[config.mk]
export PLATFORM = ihp-sg13g2
export DESIGN_NAME = dac_slew_driver
export DESIGN_NICKNAME = d
export VERILOG_FILES = /design/src/rtl/dac_pkg.sv /design/src/rtl/sync_fifo.sv /design/src/rtl/dac_slew_driver.sv
export SDC_FILE = /design/constraint.sdc
export NUM_CORES = 1
export LEC_CHECK = 0
export BUFFER_PORTS_ARGS = -buffer_cell sg13g2_buf_4
export CAP_MARGIN = 30
export CORE_ASPECT_RATIO = 1.25
export CORE_UTILIZATION = 55
export CTS_CLUSTER_SIZE = 5
export DETAILED_ROUTE_END_ITERATION = 16
export PLACE_DENSITY = 0.74
export SLEW_MARGIN = 20
export SYNTH_ARGS = -nofsm -noshare
export SYNTH_HDL_FRONTEND = slang
export SYNTH_SLANG_ARGS = --single-unit
[constraint.sdc]
create_clock -name sys_clk -period 3.8 [get_ports sys_clk]
set_input_delay 0.57 -clock sys_clk [delete_from_list [all_inputs] [get_ports sys_clk]]
set_output_delay 0.57 -clock sys_clk [all_outputs]
set_load 0.05 [all_outputs]
[src/rtl/dac_pkg.sv]
// Shared constants and FSM encoding for the DAC slew driver.
package dac_pkg;

    localparam int DAC_W    = 14;
    localparam int STEP_MIN = 1;

    typedef enum logic [1:0] {
        IDLE = 2'd0,
        LOAD = 2'd1,
        RAMP = 2'd2
    } state_t;

endpackage

[src/rtl/sync_fifo.sv]
// Single-clock FIFO with registered read data: rd_data updates on the cycle after pop.
// DEPTH must be a power of two and at least 2.
module sync_fifo #(
    parameter int WIDTH = 14,
    parameter int DEPTH = 4
) (
    input  logic             clk,
    input  logic             rst_n,
    input  logic             push,
    input  logic [WIDTH-1:0] wr_data,
    input  logic             pop,
    output logic [WIDTH-1:0] rd_data,
    output logic             full,
    output logic             empty
);

    localparam int AW = $clog2(DEPTH);
    localparam logic [AW:0] FULL_CNT = (AW+1)'(DEPTH);

    logic [WIDTH-1:0] mem [DEPTH];
    logic [AW-1:0]    wr_ptr;
    logic [AW-1:0]    rd_ptr;
    logic [AW:0]      count;
    logic             do_push;
    logic             do_pop;

    // Flags come from the registered count, so a pop never frees a slot in the same cycle.
    assign full    = (count == FULL_CNT);
    assign empty   = (count == '0);
    assign do_push = push && !full;
    assign do_pop  = pop && !empty;

    always_ff @(posedge clk) begin
        if (do_push) begin
            mem[wr_ptr] <= wr_data;
        end
    end

    always_ff @(posedge clk) begin
        if (!rst_n) begin
            wr_ptr  <= '0;
            rd_ptr  <= '0;
            count   <= '0;
            rd_data <= '0;
        end else begin
            if (do_push) begin
                wr_ptr <= wr_ptr + 1'b1;
            end
            if (do_pop) begin
                rd_data <= mem[rd_ptr];
                rd_ptr  <= rd_ptr + 1'b1;
            end
            case ({do_push, do_pop})
                2'b10:   count <= count + 1'b1;
                2'b01:   count <= count - 1'b1;
                default: count <= count;
            endcase
        end
    end

endmodule

[src/rtl/dac_slew_driver.sv]
// Queues DAC target codes and walks dac_data toward each one in slew-limited steps,
// one step per update tick.
module dac_slew_driver
    import dac_pkg::*;
#(
    parameter int N     = DAC_W,
    parameter int DIV   = 4,
    parameter int DEPTH = 4
) (
    input  logic         sys_clk,
    input  logic         sys_rst_n,
    input  logic [N-1:0] tgt_data,
    input  logic         tgt_valid,
    output logic         tgt_ready,
    input  logic [N-1:0] step,
    output logic [N-1:0] dac_data,
    output logic         dac_wr,
    output logic         busy,
    output logic         settled
);

    localparam int CW = (DIV > 1) ? $clog2(DIV) : 1;
    localparam logic [CW-1:0] DIV_LAST = CW'(DIV - 1);

    state_t          state;
    state_t          next_state;
    logic [CW-1:0]   div_cnt;
    logic            tick;
    logic            fifo_pop;
    logic            fifo_full;
    logic            fifo_empty;
    logic [N-1:0]    fifo_rd_data;
    logic            load_en;
    logic            wr_en;
    logic [N-1:0]    cur_tgt;
    logic [N-1:0]    cur_step;
    logic signed [N:0] diff;
    logic [N:0]      mag;
    logic            close;

    // Handshake: a target is taken on any edge where tgt_valid && tgt_ready; while
    // tgt_ready is low the source must hold tgt_data stable and keep tgt_valid high.
    assign tgt_ready = !fifo_full;

    sync_fifo #(
        .WIDTH (N),
        .DEPTH (DEPTH)
    ) u_fifo (
        .clk     (sys_clk),
        .rst_n   (sys_rst_n),
        .push    (tgt_valid),
        .wr_data (tgt_data),
        .pop     (fifo_pop),
        .rd_data (fifo_rd_data),
        .full    (fifo_full),
        .empty   (fifo_empty)
    );

    assign tick = (div_cnt == DIV_LAST);

    always_ff @(posedge sys_clk) begin
        if (!sys_rst_n) begin
            div_cnt <= '0;
        end else if (tick) begin
            div_cnt <= '0;
        end else begin
            div_cnt <= div_cnt + 1'b1;
        end
    end

    // Distance to target at N+1 bits so the sign is never lost.
    assign diff  = $signed({1'b0, cur_tgt}) - $signed({1'b0, dac_data});
    assign mag   = diff[N] ? -diff : diff;
    assign close = (mag <= {1'b0, cur_step});

    always_ff @(posedge sys_clk) begin
        if (!sys_rst_n) begin
            state <= IDLE;
        end else begin
            state <= next_state;
        end
    end

    always_comb begin
        next_state = state;
        fifo_pop   = 1'b0;
        load_en    = 1'b0;
        wr_en      = 1'b0;
        case (state)
            IDLE: begin
                if (!fifo_empty) begin
                    fifo_pop   = 1'b1;
                    next_state = LOAD;
                end
            end
            LOAD: begin
                load_en    = 1'b1;
                next_state = RAMP;
            end
            RAMP: begin
                if (tick) begin
                    wr_en = 1'b1;
                    if (close) begin
                        next_state = IDLE;
                    end
                end
            end
            default: next_state = IDLE;
        endcase
    end

    always_ff @(posedge sys_clk) begin
        if (!sys_rst_n) begin
            dac_data <= '0;
            dac_wr   <= 1'b0;
            cur_tgt  <= '0;
            cur_step <= N'(STEP_MIN);
        end else begin
            dac_wr <= wr_en;
            if (load_en) begin
                cur_tgt  <= fifo_rd_data;
                cur_step <= (step == '0) ? N'(STEP_MIN) : step;
            end
            // Clamping to cur_tgt when within one step keeps the code inside its range.
            if (wr_en) begin
                if (close) begin
                    dac_data <= cur_tgt;
                end else if (diff[N]) begin
                    dac_data <= dac_data - cur_step;
                end else begin
                    dac_data <= dac_data + cur_step;
                end
            end
        end
    end

    assign busy    = (state != IDLE) || !fifo_empty;
    assign settled = (state == IDLE) && fifo_empty;

endmodule
==> results.sh <==
export IMPL_yosys_area_top_type="dfrbpq_1"
export IMPL_nets=1264
export IMPL_seq_area_frac_synth_pct=38.4
export IMPL_drv_fanout=1
export IMPL_status="finished with violations"
export IMPL_cp_arrival_ns=3.73
export IMPL_taps=0
export IMPL_slew_headroom_pct=75.2
export IMPL_yosys_top_cells_area="dfrbpq_1 38%, mux2_1 7.9%, o21ai_1 5.3%"
export IMPL_dpl_instance_area_mm2=0.0170
export IMPL_dr_pass1_iters=4
export IMPL_tightestPinTransition_ns=0.621
export IMPL_syn_to_final_growth_pct=17.3
export IMPL_setup_viol=0
export IMPL_ff_latch_area_mm2=0.00607
export IMPL_routed_wirelength_mm=31.8
export IMPL_max_vdd_ir_drop_mv=4.39
export IMPL_io_pins=49
export IMPL_grt_pass1_vias=7615
export IMPL_finalClockSkew_ns=0.00885
export IMPL_ys_ff_latch=124
export IMPL_slew_violations=0
export IMPL_final_cell_mix="124 x dfrbpq_1, 124 x tiehi, 93 x o21ai_1, 86 x nand2_1, 81 x a21oi_1"
export IMPL_gp_congestion=0.486
export IMPL_power_mw=6.26
export IMPL_via_per_inst=6.34
export IMPL_grtUsageTotal_pct=10.2
export IMPL_clk_path_buf_depth=3
export IMPL_ys_flop_type="dfrbpq_1"
export IMPL_cp_end_kind="flop"
export IMPL_insertion_delay_ns=0.37
export IMPL_timing_final_crit_share_pct=91.8
export IMPL_std_cell_rows=49
export IMPL_gr_total_overflow=0
export IMPL_finalHoldViolations=0
export IMPL_cts_sinks=124
export IMPL_grt_pass1_wl_mm=50.6
export IMPL_criticalPathCategory="reg -> reg"
export IMPL_num_antenna_cells=0
export IMPL_clkTransAtPathRegs_ns=0.03
export IMPL_cts_resized=0
export IMPL_netlist_instances=1032
export IMPL_dpl_hpwl_mm=24.1
export IMPL_rsz0062_at_grt="false"
export IMPL_min_path_type="reg -> reg"
export IMPL_ys_types=38
export IMPL_portBuffers=48
export IMPL_drt_iter0_drc=501
export IMPL_coreArea_mm2=0.0280
export IMPL_final_core_util_pct=66.3
export IMPL_die_w_um=187
export IMPL_violations="fanout limit"
export IMPL_wl_per_cell_um=25.7
export IMPL_fin_setup_tns_ns=0
export IMPL_die_area_mm2=0.0419
export IMPL_p_per_area_mw_per_mm2=337
export IMPL_leakage_nw=700
export IMPL_grt_max_degree=17
export IMPL_postCtsHoldBufs=0
export IMPL_fin_crit_ns=3.49
export IMPL_cts_buffers=49
export IMPL_antenna_left=0
export IMPL_synth_top_area_share_pct=38.4
export IMPL_drive_above_1_share_pct=8.66
export IMPL_ys_warn_count=1
export IMPL_synth_area_mm2=0.0158
export IMPL_antenna_found_initial=0
export IMPL_drc=0
export IMPL_die_y_um=225
export IMPL_clock_fmax_ghz=0.287
export IMPL_cts_tree="built"
export IMPL_initial_core_util_pct=56.5
export IMPL_path_max_fanout=8
export IMPL_htree_num_levels=5
export IMPL_fillers=1420
export IMPL_via_count=7831
export IMPL_maxCapViolCount=0
export IMPL_fin_area_mm2=0.0186
export IMPL_multi_input_area_mm2=0.00863
export IMPL_syn_mean_instance_area_um2=15.3
export IMPL_worst_setup_path_start_kind="flop"
export IMPL_cp_data_required_time_ns=4.04
export IMPL_cts_root_buf="buf_8"
export IMPL_postCtsSetupBuffers=0
[worst paths after layout]
| check | from | endpoint | slack (ns) | cells past startpoint |
|---|---|---|---|---|
| hold reg to reg | div_cnt[0] | div_cnt[0] | 0.28 | 1 |
| setup / recovery | dac_data[0] | dac_data[0] | 0.31 | 21 |
| setup reg to reg | dac_data[0] | dac_data[0] | 0.31 | 21 |
| hold / removal | div_cnt[0] | div_cnt[0] | 0.28 | 1 |
[cell usage after synthesis, types with 18 or more instances]
| library cell | number |
|---|---|
| a21o_1 | 31 |
| a21oi_1 | 81 |
| a221oi_1 | 21 |
| and2_1 | 28 |
| buf_1 | 69 |
| dfrbpq_1 | 124 |
| inv_1 | 33 |
| mux2_1 | 69 |
| nand2_1 | 86 |
| nand2b_1 | 51 |
| nand3_1 | 31 |
| nand4_1 | 20 |
| nor2_1 | 65 |
| nor2b_1 | 18 |
| nor3_1 | 27 |
| o21ai_1 | 93 |
| xnor2_1 | 43 |
[sequential cells by signal, summed over array words and instances, names as in the netlist]
signal / cells
dac_data: 14
u_fifo.wr_ptr: 2
div_cnt: 2
u_fifo.count: 3
u_fifo.rd_ptr: 2
cur_tgt: 14
u_fifo.mem: 56
state: 2
u_fifo.rd_data: 14
dac_wr: 1
cur_step: 14
[worst max-delay path: stages, from the launching register on]
cell	delay, ns
dfrbpq_1	0.26
nor2b_1	0.21
a221oi_1	0.18
o21ai_1	0.22
a21oi_2	0.18
nor3_2	0.17
buf_1	0.19
buf_1	0.17
mux2_1	0.19
xnor2_1	0.10
or2_1	0.11
o21ai_1	0.05
a221oi_1	0.15
or4_1	0.12
nand3_1	0.10
a221oi_1	0.18
buf_2	0.17
buf_1	0.18
buf_1	0.16
or3_1	0.12
a21o_1	0.10
a21oi_1	0.06
[stage by stage]
stage	setup slack (ns)	cells	hold WS (ns)
after floorplan	0.676	1155	0.253
after global placement	0.478	1181	0.269
after detailed placement	0.369	1181	0.267
after CTS	0.354	1234	0.261
after global routing	0.0155	1235	0.300
final	0.311	1235	0.277
[logic make-up after synthesis]
logic type | synth area share, %
and+or+nand+nor | 23.1
AOI/OAI and AO/OA | 15.5
buffers and inverters | 7.02
DFF | 38.4
muxes | 11.3
xor gates and xnor gates | 4.68
other | 0.0459
[layout make-up]
cell class	count	share of cell area (%)
clock buffer	49	8.10
clock inverter	4	0.117
inverter	33	0.967
multi-input combinational	776	46.5
sequential	124	32.7
tie	124	4.85
timing repair buffer	125	6.77
[layer usage]
metal   wire (um)  up-vias  part of all wire (%)  GRT usage [%]
Metal1          -     4013                     -              -
Metal2      18100     3557                    57           28.0
Metal3      11900      255                    38           14.1
Metal5         55        -                  0.17              0
Metal4       1630        6                   5.1          0.144
[report_power, final]
| part | switching, mW | internal (mW) |
|---|---|---|
| clock | 0.506 | 1.25 |
| sequential | 0.147 | 2.17 |
| combinational | 1.23 | 0.951 |
| total | 1.89 | 4.37 |
(Power assumes the default switching activity.)
